[config.mk]
export PLATFORM = asap7
export DESIGN_NAME = instruction_fetch_queue
export DESIGN_NICKNAME = d
export VERILOG_FILES = /design/src/rtl/fetch_pkg.sv /design/src/rtl/fifo_storage_ram.sv /design/src/rtl/instruction_fetch_queue.sv
export SDC_FILE = /design/constraint.sdc
export NUM_CORES = 1
export LEC_CHECK = 0
export BUFFER_PORTS_ARGS = -buffer_cell BUFx4_ASAP7_75t_R
export CAP_MARGIN = 0
export CORE_UTILIZATION = 55
export CORNER = BC
export CTS_CLUSTER_SIZE = 14
export DETAILED_ROUTE_END_ITERATION = 6
export MAX_ROUTING_LAYER = M5
export PLACE_DENSITY = 0.75
export SLEW_MARGIN = 10
export SYNTH_ARGS = -nofsm -noshare
export SYNTH_HDL_FRONTEND = slang
export SYNTH_HIERARCHICAL = 1
export SYNTH_MINIMUM_KEEP_SIZE = 0
export SYNTH_SLANG_ARGS = --single-unit
[constraint.sdc]
# times in ps, capacitances in fF
create_clock -name clock_i -period 321 [get_ports clock_i]
set_input_delay 64.2 -clock clock_i [delete_from_list [all_inputs] [get_ports clock_i]]
set_output_delay 64.2 -clock clock_i [all_outputs]
set_load 3 [all_outputs]
[src/rtl/fetch_pkg.sv]
// Shared definitions for the instruction fetch queue: address field widths,
// queue sizing defaults and the packed entry stored for each fetched word.
package fetch_pkg;

   localparam int OFFSET_SIZE  = 5;
   localparam int INDEX_SIZE   = 8;
   localparam int ADDR_WIDTH   = 64;
   localparam int TAG_SIZE     = ADDR_WIDTH - (OFFSET_SIZE + INDEX_SIZE);
   localparam int INSTR_WIDTH  = 32;
   localparam int DEPTH_LOG2   = 3;
   localparam int SKID_ENTRIES = 2;

   // One queued instruction word together with the address it was fetched from.
   typedef struct packed {
      logic [INSTR_WIDTH-1:0] payload;
      logic [TAG_SIZE-1:0]    tag;
      logic [INDEX_SIZE-1:0]  index;
      logic [OFFSET_SIZE-1:0] offset;
   } fetchEntry_t;

   // Reassembles the full fetch address, tag in the most significant bits.
   function automatic logic [ADDR_WIDTH-1:0] entryAddress(input fetchEntry_t entry);
      return {entry.tag, entry.index, entry.offset};
   endfunction

endpackage

[src/rtl/fifo_storage_ram.sv]
// Register-array storage for the fetch queue: one synchronous write port and
// one asynchronous read port so the head entry falls straight through.
module fifo_storage_ram #(
   parameter int dataWidth = 96,
   parameter int addrBits  = 3
) (
   input  logic                 i_clock,
   input  logic                 i_writeEn,
   input  logic [addrBits-1:0]  i_writeAddr,
   input  logic [dataWidth-1:0] i_writeData,
   input  logic [addrBits-1:0]  i_readAddr,
   output logic [dataWidth-1:0] o_readData
);

   logic [dataWidth-1:0] r_mem [2**addrBits];

   // Storage holds no reset; occupancy tracking in the parent decides what is valid.
   always_ff @(posedge i_clock) begin
      if (i_writeEn) begin
         r_mem[i_writeAddr] <= i_writeData;
      end
   end

   assign o_readData = r_mem[i_readAddr];

endmodule

[src/rtl/instruction_fetch_queue.sv]
// Decoupling queue between the cacheline parser and the decoders. Words are
// captured with their fetch address, presented first-word-fall-through, and a
// registered stall is raised early enough that words already in flight fit.
module instruction_fetch_queue
   import fetch_pkg::*;
#(
   parameter int depthLog2   = DEPTH_LOG2,
   parameter int skidEntries = SKID_ENTRIES
) (
   input  logic                   clock_i,
   input  logic                   resetn_i,
   input  logic                   flushPipeline_i,
   input  logic                   enable_i,
   input  logic [INSTR_WIDTH-1:0] payload_i,
   input  logic [TAG_SIZE-1:0]    tag_i,
   input  logic [INDEX_SIZE-1:0]  index_i,
   input  logic [OFFSET_SIZE-1:0] offset_i,
   input  logic                   decodeReady_i,
   output logic                   valid_o,
   output logic [INSTR_WIDTH-1:0] instruction_o,
   output logic [ADDR_WIDTH-1:0]  address_o,
   output logic                   fetchUnitStall_o,
   output logic [depthLog2:0]     count_o,
   output logic                   overflow_o
);

   localparam int DEPTH_N = 1 << depthLog2;
   localparam int CNT_W   = depthLog2 + 1;
   localparam logic [CNT_W-1:0]     FULL_COUNT  = CNT_W'(DEPTH_N);
   localparam logic [CNT_W-1:0]     STALL_LEVEL = CNT_W'(DEPTH_N - skidEntries);
   localparam logic [CNT_W-1:0]     CNT_ONE     = CNT_W'(1);
   localparam logic [depthLog2-1:0] PTR_STEP    = depthLog2'(1);

   logic [depthLog2-1:0] r_wrPtr;
   logic [depthLog2-1:0] r_rdPtr;
   logic [CNT_W-1:0]     r_count;
   logic                 r_stall;
   logic                 r_overflow;

   logic                 w_valid;
   logic                 w_full;
   logic                 w_pop;
   logic                 w_push;
   logic                 w_drop;
   logic [CNT_W-1:0]     w_nextCount;
   fetchEntry_t          w_writeEntry;
   fetchEntry_t          w_headEntry;

   // A pop needs a valid head; a push at full is only accepted when the head leaves the same cycle.
   assign w_valid = (r_count != '0);
   assign w_full  = (r_count == FULL_COUNT);
   assign w_pop   = w_valid && decodeReady_i;
   assign w_push  = enable_i && (!w_full || w_pop);
   assign w_drop  = enable_i && w_full && !w_pop;

   assign w_writeEntry = '{payload: payload_i, tag: tag_i, index: index_i, offset: offset_i};

   // Occupancy after this edge, ignoring flush which is applied in the register block.
   always_comb begin
      w_nextCount = r_count;
      if (w_push && !w_pop) begin
         w_nextCount = r_count + CNT_ONE;
      end else if (!w_push && w_pop) begin
         w_nextCount = r_count - CNT_ONE;
      end
   end

   // Pointers and occupancy; flush discards everything and ignores the handshakes.
   always_ff @(posedge clock_i or negedge resetn_i) begin
      if (!resetn_i) begin
         r_wrPtr <= '0;
         r_rdPtr <= '0;
         r_count <= '0;
      end else if (flushPipeline_i) begin
         r_wrPtr <= '0;
         r_rdPtr <= '0;
         r_count <= '0;
      end else begin
         if (w_push) begin
            r_wrPtr <= r_wrPtr + PTR_STEP;
         end
         if (w_pop) begin
            r_rdPtr <= r_rdPtr + PTR_STEP;
         end
         r_count <= w_nextCount;
      end
   end

   // Stall goes high once fewer than skidEntries slots remain free; overflow is sticky until flush.
   always_ff @(posedge clock_i or negedge resetn_i) begin
      if (!resetn_i) begin
         r_stall    <= 1'b0;
         r_overflow <= 1'b0;
      end else if (flushPipeline_i) begin
         r_stall    <= 1'b0;
         r_overflow <= 1'b0;
      end else begin
         r_stall <= (w_nextCount > STALL_LEVEL);
         if (w_drop) begin
            r_overflow <= 1'b1;
         end
      end
   end

   fifo_storage_ram #(
      .dataWidth($bits(fetchEntry_t)),
      .addrBits (depthLog2)
   ) storage (
      .i_clock    (clock_i),
      .i_writeEn  (w_push && !flushPipeline_i),
      .i_writeAddr(r_wrPtr),
      .i_writeData(w_writeEntry),
      .i_readAddr (r_rdPtr),
      .o_readData (w_headEntry)
   );

   assign valid_o          = w_valid;
   assign instruction_o    = w_valid ? w_headEntry.payload : '0;
   assign address_o        = w_valid ? entryAddress(w_headEntry) : '0;
   assign fetchUnitStall_o = r_stall;
   assign count_o          = r_count;
   assign overflow_o       = r_overflow;

endmodule

==> results of run 1 <==
-- cell families after synthesis --
| kind of cell | count (synthesis) | synth area share, % |
|---|---|---|
| other cells | 1 | 0.00859 |
| compound gates | 1165 | 22.3 |
| flops | 780 | 44.9 |
| simple gates | 1393 | 24.2 |
| xor+xnor | 4 | 0.135 |
| buf+inv | 713 | 8.51 |
-- repair_timing --
item,in CTS,in global routing
endpoints found under the setup margin,97,97
pin swaps,22,20
hold endpoints to repair,332,6
resized for setup,115,41
setup buffers,12,3
gates cloned,9,13
hold buffers,58,2
-- metrics by stage --
stage / setup slack, ps / instance area (sq um)
2_1_floorplan: 62.1 / 510
3_3_place_gp: 15.9 / 531
3_5_place_dp: 15.4 / 531
4_1_cts: -56.6 / 562
5_1_grt: -72.4 / 567
6_report: -69.4 / 567
-- power by group through the flow --
stage / logic, uW / clock network [uW] / registers [uW]
5_1_grt: 2620 / 3210 / 5520
3_5_place_dp: 2380 / 0 / 5590
3_3_place_gp: 2360 / 0 / 5590
4_1_cts: 2480 / 3100 / 5480
6_report: 2510 / 3090 / 5480
2_1_floorplan: 1990 / 0 / 5540
-- registers in the layout (all words and copies together) (netlist names) --
| name | cells |
|---|---|
| storage/r_mem | 768 |
| count_o | 4 |
| r_rdPtr | 3 |
| r_wrPtr | 3 |
| fetchUnitStall_o | 1 |
| overflow_o | 1 |
-- final cells by class --
| class | count | area [sq um] | share of cell area (%) |
|---|---|---|---|
| clock buffer | 64 | 19.1 | 3.36 |
| clock inverter | 4 | 0.977 | 0.172 |
| inverter | 404 | 17.8 | 3.15 |
| multi-input combinational | 2563 | 238 | 42.0 |
| sequential | 780 | 228 | 40.3 |
| tap | 281 | 8.19 | 1.45 |
| tie | 12 | 0.525 | 0.0926 |
| timing repair buffer | 430 | 53.6 | 9.45 |
-- metal layers --
layer	vias to the layer above	share of wire, %	track usage, %
M7	-	0	-
M6	0	0	-
M5	0	2.0	1.75
M4	212	8.2	1.88
M3	1512	47	22.5
M2	18244	43	28.8
M1	13615	-	-
-- final timing paths --
kind	startpoint	to	slack (ps)	cells past startpoint
min in group clock_i	payload_i[23]	storage/r_mem[3][87]$_DFFE_PP_	6	2
max in group asynchronous	resetn_i	r_rdPtr[2]$_DFFE_PN0P_	292	3
worst min-delay path	resetn_i	overflow_o$_DFFE_PN0P_	6	3
worst max register to register	count_o[0]$_DFF_PN0_	storage/r_mem[4][46]$_DFFE_PP_	34	8
worst max-delay path	r_rdPtr[1]$_DFFE_PN0P_	address_o[33]	-69	7
worst min register to register	storage/r_mem[1][2]$_DFFE_PP_	storage/r_mem[1][2]$_DFFE_PP_	50	2
-- cell usage in the layout, fill, tap and decap left out, types with 4 or more instances in the layout --
master and n:
AND2x2 102, AND3x1 7, AND4x2 8, AO21x1 772
BUFx10 4, BUFx12f 18, BUFx16f 67, BUFx2 63
BUFx24 6, BUFx3 58, BUFx4 166, BUFx4f 6
BUFx6f 98, BUFx8 8, DFFASRHQNx1 12, DFFHQNx1 768
INVx1 399, NAND2x1 389, NOR2x1 776, OA211x2 385
OR3x1 4, OR4x1 97, TIEHIx1 12
-- critical path, delay by kind of cell, from the launching register on --
family          cells  cell delay (ps)
compound gates      1               42
flops               1               48
buf+inv             4               71
simple gates        2               42
==> results.txt, run 1 <==
Status: finished with violations
Failing checks: negative setup slack
Vias per cell: 7.40
Vias in the first global route: 30164
Routability cong.: 0.591
DP Cell Count: 4373
Clock power share: 27.9%
Final Hold Fails: 0
P_int: 8120 uW
Critical Path AT: 326 ps
Period utilization: 122%
Worst Tran Pin Value: 96.9 ps
GRT Util Overall: 14.7%
Setup crit end kind: primary output
Number of diodes: 0
Worst skew pair latency: 81 ps
Psw: 2950 uW
Crit path cell chain: INVx3 > BUFx10 > BUFx16f > OA211x2 > OR4x1 > AND2x2 > BUFx6f
CTS clk-pin slew, worst paths: 12 ps
Iter 0 DRT Violations: 847
# rows: 112
Worst Path Max Fanout: 55
WL final: 10300 um
IO Count: 204
Clock sink total: 780
WL per Instance: 2.27 um
Max-Cap Viols: 0
HP Class: primary input to asynchronous set/reset pin
DP Wirelength: 6240 um
Area growth, synth to finish: 11.3%
Net count, final: 4353
CTS tree: built
CP max stage delay: 48 ps
Fill count: 4783
Async set-reset flop share out of synthesis: 1.54%
Final TNS setup: -4971 ps
CP max-delay cell: DFFASRHQNx1
Post-route clock skew: 7.48 ps
Synth top area cells: DFFHQNx1, NOR2x1, AO21x1
Grt total ovfl: 0
Non-filler cells, final: 4538
Synth unique cells: 32
Setup Viol. Count Final: 96
Final setup margin: -69.4 ps
DRC Markers: 0
Die area: 0.00105 sq mm
Starting Density: 55.4%
Post-synth top area share: 44.0%
Avg Cell Area, Syn: 0.126 sq um
DRT M2 WL: 4420 um
Sequential area share after synthesis: 44.9%
Total chip power: 11100 uW
Max_slew headroom: 69.7%
Global-route wire length before repair: 15600 um
Port-buffer cells: 203
Cell with the most instances after synthesis: NOR2x1
Largest net degree at the start of global routing: 65
Top cells by count, synth: NOR2x1, AO21x1, DFFHQNx1
Synth Register Bits: 780
Synth Instances: 4056
Fmax: 2560 MHz
Largest area contributor in the netlist: DFFHQNx1
Root Driver: BUFx8
Fin util: 61.7%
M3 WL: 4850 um
Final min period: 390 ps
Req. time, crit path: 257 ps
Static Leak: 0.394 uW
Num CTS Buffers: 61
Die W: 32.4 um
Sw Share: 26.7%
RSZ-0062 raised after global routing: yes
Yosys synthesis warning count: 33
Share of post-route cells with drive strength above 1: 23.8%
Top_reg_cell synth: DFFHQNx1
Die H: 32.4 um
Worst setup path class: register to primary output
Critical Path Start Type: register
Comb pwr share: 22.7%
ANT nets after route: 0
Core area: 919 sq um
Pwr Density: 19500 mW/mm^2
Clock buffer depth: 3
Mapped Area: 509 sq um
Pre-antenna DRT Iters: 4
H-tree depth: 2
Count of final max-slew check failures: 0
M4 WL: 845 um
DR vias: 33583
Seq pwr share: 49.5%
Maximum vdd drop: 7.76 mV
Worst Hold Margin: 5.67 ps
Power figures use the tool's default switching activity.
==> inputs of run 2 (changes only) <==
--- a/config.mk
+++ b/config.mk
@@ -11,6 +11,8 @@
 export CORNER = BC
 export CTS_CLUSTER_SIZE = 14
 export DETAILED_ROUTE_END_ITERATION = 6
+export GPL_ROUTABILITY_DRIVEN = 0
+export GPL_TIMING_DRIVEN = 0
 export MAX_ROUTING_LAYER = M5
 export PLACE_DENSITY = 0.75
 export SLEW_MARGIN = 10
==> results.txt, run 2 (synthesized netlist as in run 1, its figures left out) <==
Status: finished with violations
Failing checks: negative setup slack
Setup crit end kind: primary output
Share of post-route cells with drive strength above 1: 26.7% (+2.8 points)
M4 usage in global routing: 2.93% (+1.0 points)
Area growth, synth to finish: 13.3%
Die area: 0.00105 sq mm (unchanged)
Worst Path Max Fanout: 6 (-89%)
Final setup margin: -60.8 ps (+8.61 ps)
Hold Crit Start: offset_i[0]
Worst skew pair latency: 83 ps (+3 ps)
Count of final max-slew check failures: 0 (unchanged)
R2R Path End: storage/r_mem[6][22]$_DFFE_PP_
DP Cell Count: 4550 (+4.0%)
RSZ-0062 raised after global routing: yes
Static Leak: 0.401 uW (+1.9%)
Setup Viol. Count Final: 96 (unchanged)
Worst Hold Margin: 5.03 ps (-0.641 ps)
Num CTS Buffers: 61 (unchanged)
Final Hold Fails: 0 (unchanged)
Clock sink total: 780 (unchanged)
Final TNS setup: -4937 ps (+34.2 ps)
Pwr Density: 19200 mW/mm^2 (-1.5%)
Vias in the first global route: 31739 (+5.2%)
GRT Util Overall: 17.4% (+2.7 points)
Worst Tran Pin Value: 74.0 ps (-22.8 ps)
Starting Density: 55.4% (unchanged)
Biggest register: storage/r_mem
Most frequent cells in the layout: NOR2x1, AO21x1, DFFHQNx1
Hold path depth: 2
Req. time, crit path: 257 ps (about the same)
M2 Use GR: 32.8% (+4.0 points)
Fin util: 62.8% (+1.1 points)
Leading cell type in the layout, fill and taps excluded: NOR2x1
DRC Markers: 0 (unchanged)
HP Class: primary input to register
Reg2reg setup slack: 30 ps (-3 ps)
Grt total ovfl: 0 (unchanged)
Root Driver: BUFx8
Non-filler cells, final: 4711 (+3.8%)
Critical Path Start Type: register
IO Count: 204 (unchanged)
Global-route wire length before repair: 17600 um (+13%)
Maximum vdd drop: 8.17 mV (+5.3%)
Clock buffer depth: 3 (unchanged)
Port-buffer cells: 202 (-0.49%)
# rows: 112 (unchanged)
Vias per cell: 7.58 (+2.4%)
Largest net degree at the start of global routing: 16 (-75%)
M3 WL: 5760 um (+19%)
Pre-CTS worst setup slack: -7.83 ps (-23.3 ps)
Max-Cap Viols: 0 (unchanged)
Post-route clock skew: 9.18 ps (+1.70 ps)
Die H: 32.4 um (unchanged)
Pre-antenna DRT Iters: 5 (+1)
Critical Path AT: 318 ps (-9 ps)
CTS tree: built
DRT M2 WL: 4730 um (+7.1%)
Iter 0 DRT Violations: 708 (-16%)
WL final: 12000 um (+17%)
Die W: 32.4 um (unchanged)
M4 WL: 1220 um (+44%)
ANT nets after route: 0 (unchanged)
Worst reg2reg path depth: 9 (+1)
CTS clk-pin slew, worst paths: 12 ps (about the same)
Max_slew headroom: 76.9% (+7.1 points)
DR vias: 35695 (+6.3%)
Number of diodes: 0 (unchanged)
Core area: 919 sq um (unchanged)
Max reg flops: 768 (unchanged)
Net count, final: 4528 (+4.0%)
WL per Instance: 2.55 um (+12%)
Crit Reg-Reg Startpoint: count_o[0]$_DFF_PN0_
Hold Path End: storage/r_mem[1][0]$_DFFE_PP_
Worst setup path class: register to primary output
Period utilization: 119% (-2.7 points)
H-tree depth: 2 (unchanged)
DP Wirelength: 8320 um (+33%)
M3 Use GR: 26.9% (+4.3 points)
Global-route layer with the greatest usage: M2
Fmax: 2620 MHz (+2.3%)
Final min period: 382 ps (-8.61 ps)
==> run 2: cell types whose count changed in the layout (fill, tap and decap cells not counted), sizes merged <==
cell,change
NOR2,-1
INV,+1
CKINVDC,-2
BUF,+175
==> run 2: report_power, final <==
group	switching [uW]	internal (uW)	leakage (uW)
sequential	570	4910	0.108
combinational	1060	1520	0.273
clock	1350	1700	0.0194
==> run 2: how the worst max path moves through the flow <==
stage / slack (ps) / cells after the start / endpoint / start
floorplan: 62 / 9 / address_o[52] / r_rdPtr[1]$_DFFE_PN0P_
global placement: -7 / 9 / instruction_o[26] / r_rdPtr[0]$_DFFE_PN0P_
detailed placement: -8 / 9 / instruction_o[26] / r_rdPtr[0]$_DFFE_PN0P_
CTS: -60 / 9 / instruction_o[22] / r_rdPtr[0]$_DFFE_PN0P_
global route: -71 / 10 / address_o[45] / r_rdPtr[1]$_DFFE_PN0P_
finish: -61 / 10 / address_o[45] / r_rdPtr[1]$_DFFE_PN0P_
==> run 2: layout make-up <==
class	count	area [sq um]
fillers	4917	342
inverters	404	17.8
well taps	281	8.19
plain buffers	306	31.5
clock buffers	63	19.0
multi-input cells	2562	238
tie cells	12	0.525
clock inverters	3	0.365
repair buffers	300	33.2
flip-flops and latches	780	228
==> run 2: through the flow <==
stage,instance area (sq um),power (uW)
floorplan,510,7530
global placement,539,7990
detailed placement,539,8010
CTS,572,11100
global route,577,11400
finish,577,11100
==> run 2: metal layers <==
metal	part of all wire, %	vias up
M1	-	13961
M2	39	19410
M3	48	2061
M4	10	263
M5	2.6	0
M6	0	0
M7	0	-
==> run 2: repair_timing <==
item | in CTS | in global routing
resized for setup | 250 | 135
hold endpoints to repair | 250 | 2
cloned | 5 | 9
setup endpoints to repair | 97 | 97
setup buffers | 11 | 3
hold buffers | 68 | 2
pin swaps | 24 | 32
==> run 2: critical path, stage by stage, from the launching register on <==
cell,delay [ps]
DFFASRHQNx1,42
INVx1,11
BUFx6f,15
BUFx12f,17
BUFx12f,14
BUFx12f,20
NAND2x1,6
OA211x2,28
OR4x1,27
AND2x2,18
BUFx6f,12
==> inputs of run 3 (changes only) <==
--- a/config.mk
+++ b/config.mk
@@ -7,14 +7,14 @@
 export LEC_CHECK = 0
 export BUFFER_PORTS_ARGS = -buffer_cell BUFx4_ASAP7_75t_R
 export CAP_MARGIN = 0
-export CORE_UTILIZATION = 55
+export CORE_UTILIZATION = 50
 export CORNER = BC
 export CTS_CLUSTER_SIZE = 14
 export DETAILED_ROUTE_END_ITERATION = 6
 export GPL_ROUTABILITY_DRIVEN = 0
 export GPL_TIMING_DRIVEN = 0
 export MAX_ROUTING_LAYER = M5
-export PLACE_DENSITY = 0.75
+export PLACE_DENSITY = 0.69
 export SLEW_MARGIN = 10
 export SYNTH_ARGS = -nofsm -noshare
 export SYNTH_HDL_FRONTEND = slang
==> constraint.sdc (replaced) <==
# times in ps, capacitances in fF
create_clock -name clock_i -period 460 [get_ports clock_i]
set_input_delay 92 -clock clock_i [delete_from_list [all_inputs] [get_ports clock_i]]
set_output_delay 92 -clock clock_i [all_outputs]
set_load 3 [all_outputs]
==> results.txt, run 3 (synthesized netlist as in run 1, its figures left out) <==
Status: completed
Area growth, synth to finish: 9.75%
WL final: 12100 um (+0.34%)
Number of diodes: 0 (unchanged)
Worst Path Max Fanout: 10 (+4)
Final Hold Fails: 0 (unchanged)
Core area: 0.00101 sq mm (+9.5%)
Vias in the first global route: 31040 (-2.2%)
CP max stage delay: 38 ps (-4 ps)
Iter 0 DRT Violations: 778 (+9.9%)
Max-Cap Viols: 0 (unchanged)
Net count, final: 4432 (-2.1%)
Register area: 228 sq um (unchanged)
Biggest register: storage/r_mem
Final TNS setup: 0 ps (+4937 ps)
Setup Viol. Count Final: 0 (-100%)
DRT M2 WL: 5060 um (+6.9%)
Psw: 2070 uW (-31%)
Max reg flops: 768 (unchanged)
DP Wirelength: 8530 um (+2.5%)
Port-buffer cells: 202 (unchanged)
Clock power share: 28.0% (+0.5 points)
Num CTS Buffers: 61 (unchanged)
DR vias: 34885 (-2.3%)
Post-CTS Setup Bufs: 0 (-11)
HP Class: primary input to asynchronous set/reset pin
Clock sink total: 780 (unchanged)
Final min period: 441 ps
Worst skew pair latency: 85 ps (about the same)
GRT Util Overall: 16.0% (-1.4 points)
RSZ-0062 raised after global routing: no
Largest net degree at the start of global routing: 17 (+1)
Pwr Density: 13700 mW/mm^2 (-29%)
Critical Path Start Type: register
H-tree depth: 2 (unchanged)
IO Count: 204 (unchanged)
Static Leak: 0.375 uW (-6.4%)
CTS tree: built
Max_slew headroom: 75.2% (-1.6 points)
CTS clk-pin slew, worst paths: 11 ps (about the same)
Global-route wire length before repair: 17700 um (about the same)
Worst setup path class: register to primary output
# rows: 117 (+4.5%)
Die W: 33.9 um (+4.6%)
Setup crit end kind: primary output
M4 WL: 1030 um (-15%)
Comb pwr share: 22.2% (-1.0 points)
Count of final max-slew check failures: 0 (unchanged)
M3 WL: 5700 um (-1.1%)
Die H: 33.9 um (+4.6%)
Worst Hold Margin: 8.07 ps (+3.04 ps)
Critical Path AT: 349 ps (+31 ps)
Area of the multi-input gates: 238 sq um (about the same)
Leading cell type in the layout, fill and taps excluded: NOR2x1
Seq pwr share: 49.7% (+0.4 points)
Crit path cell chain: INVx1 > NOR2x2 > BUFx2 > BUFx2 > OA211x2 > OR4x1 > AND2x2 > BUFx4
Period utilization: 95.8%
Grt total ovfl: 0 (unchanged)
Most frequent cells in the layout: NOR2x1, AO21x1, DFFHQNx1
Most used cell, CP: BUFx2
CP max-delay cell: DFFASRHQNx1
WL per Instance: 2.61 um (+2.1%)
Fill count: 5501 (+12%)
Worst reg2reg path depth: 9 (unchanged)
P_int: 5620 uW (-31%)
Req. time, crit path: 368 ps (+111 ps)
Post-route clock skew: 9.86 ps (+0.684 ps)
Die area: 0.00115 sq mm (+9.4%)
Pre-antenna DRT Iters: 4 (-1)
Sw Share: 26.9% (+0.11 points)
ANT nets after route: 0 (unchanged)
Fmax: 2270 MHz
Vias per cell: 7.54 (-0.52%)
Worst Tran Pin Value: 79.3 ps (+5.27 ps)
Clock buffer depth: 3 (unchanged)
Share of post-route cells with drive strength above 1: 25.0% (-1.7 points)
Starting Density: 50.6% (-4.8 points)
Root Driver: BUFx8
Maximum vdd drop: 5.90 mV (-28%)
DRC Markers: 0 (unchanged)
Reg2reg setup slack: 169 ps (+139 ps)
==> run 3: changes by cell type in the layout (fill, tap and decap cells not counted), sizes merged <==
cell | before | now
CKINVDC | 0 | 2
INV | 407 | 406
BUF | 669 | 573
==> run 3: final cells by class <==
cell class | count | share of cell area [%]
clock inverter | 4 | 0.175
inverter | 404 | 3.17
clock buffer | 63 | 3.40
tap | 293 | 1.53
buffer | 308 | 4.57
sequential | 780 | 40.9
multi-input combinational | 2562 | 42.5
tie | 12 | 0.0939
timing repair buffer | 202 | 3.69
==> run 3: power by group through the flow <==
stage	registers [uW]	clock network (uW)	logic, uW
2_1_floorplan	3870	0	1390
3_3_place_gp	3890	0	1690
3_5_place_dp	3890	0	1700
4_1_cts	3820	2170	1710
5_1_grt	3850	2240	1790
6_report	3820	2160	1710
==> run 3: final timing paths <==
kind                                         from                              to
setup / recovery           r_rdPtr[2]$_DFFE_PN0P_               instruction_o[26]
hold / removal                           resetn_i          overflow_o$_DFFE_PN0P_
setup reg to reg             count_o[0]$_DFF_PN0_  storage/r_mem[4][59]$_DFFE_PP_
hold reg to reg            overflow_o$_DFFE_PN0P_          overflow_o$_DFFE_PN0P_
max in group asynchronous                resetn_i          r_wrPtr[0]$_DFFE_PN0P_
min in group clock_i                payload_i[17]  storage/r_mem[3][81]$_DFFE_PP_
==> run 3: repair_timing <==
item	in CTS	in global routing
gates resized for setup	0	3
hold buffers	0	0
setup endpoints to repair	0	19
==> run 3: routing by layer <==
metal  GRT usage (%)  up-vias  share of wire, %
M1                 -    13770                 -
M2              30.6    19058                42
M3              24.4     1803                47
M4              2.55      254               8.5
M5              2.16        0               2.3
M6                 -        0                 0
M7                 -        -                 0
==> run 3: per-stage QoR <==
stage                     instance area (sq um)  cells  power, uW  setup WS (ps)  utilization, %
final                                       559   4628       7680           19.2            55.6
after CTS                                   559   4629       7690           8.58            55.5
after global placement                      539   4562       5580            102            53.6
after global routing                        559   4628       7880           3.80            55.6
after detailed placement                    539   4562       5590            103            53.6
after floorplan                             510   4067       5260            173               -
==> run 3: worst max-delay path, delay by kind of cell, from the launching register on <==
| kind | cells | cell delay [ps] |
|---|---|---|
| buf+inv | 4 | 111 |
| simple gates | 3 | 73 |
| flops | 1 | 38 |
| compound gates | 1 | 33 |
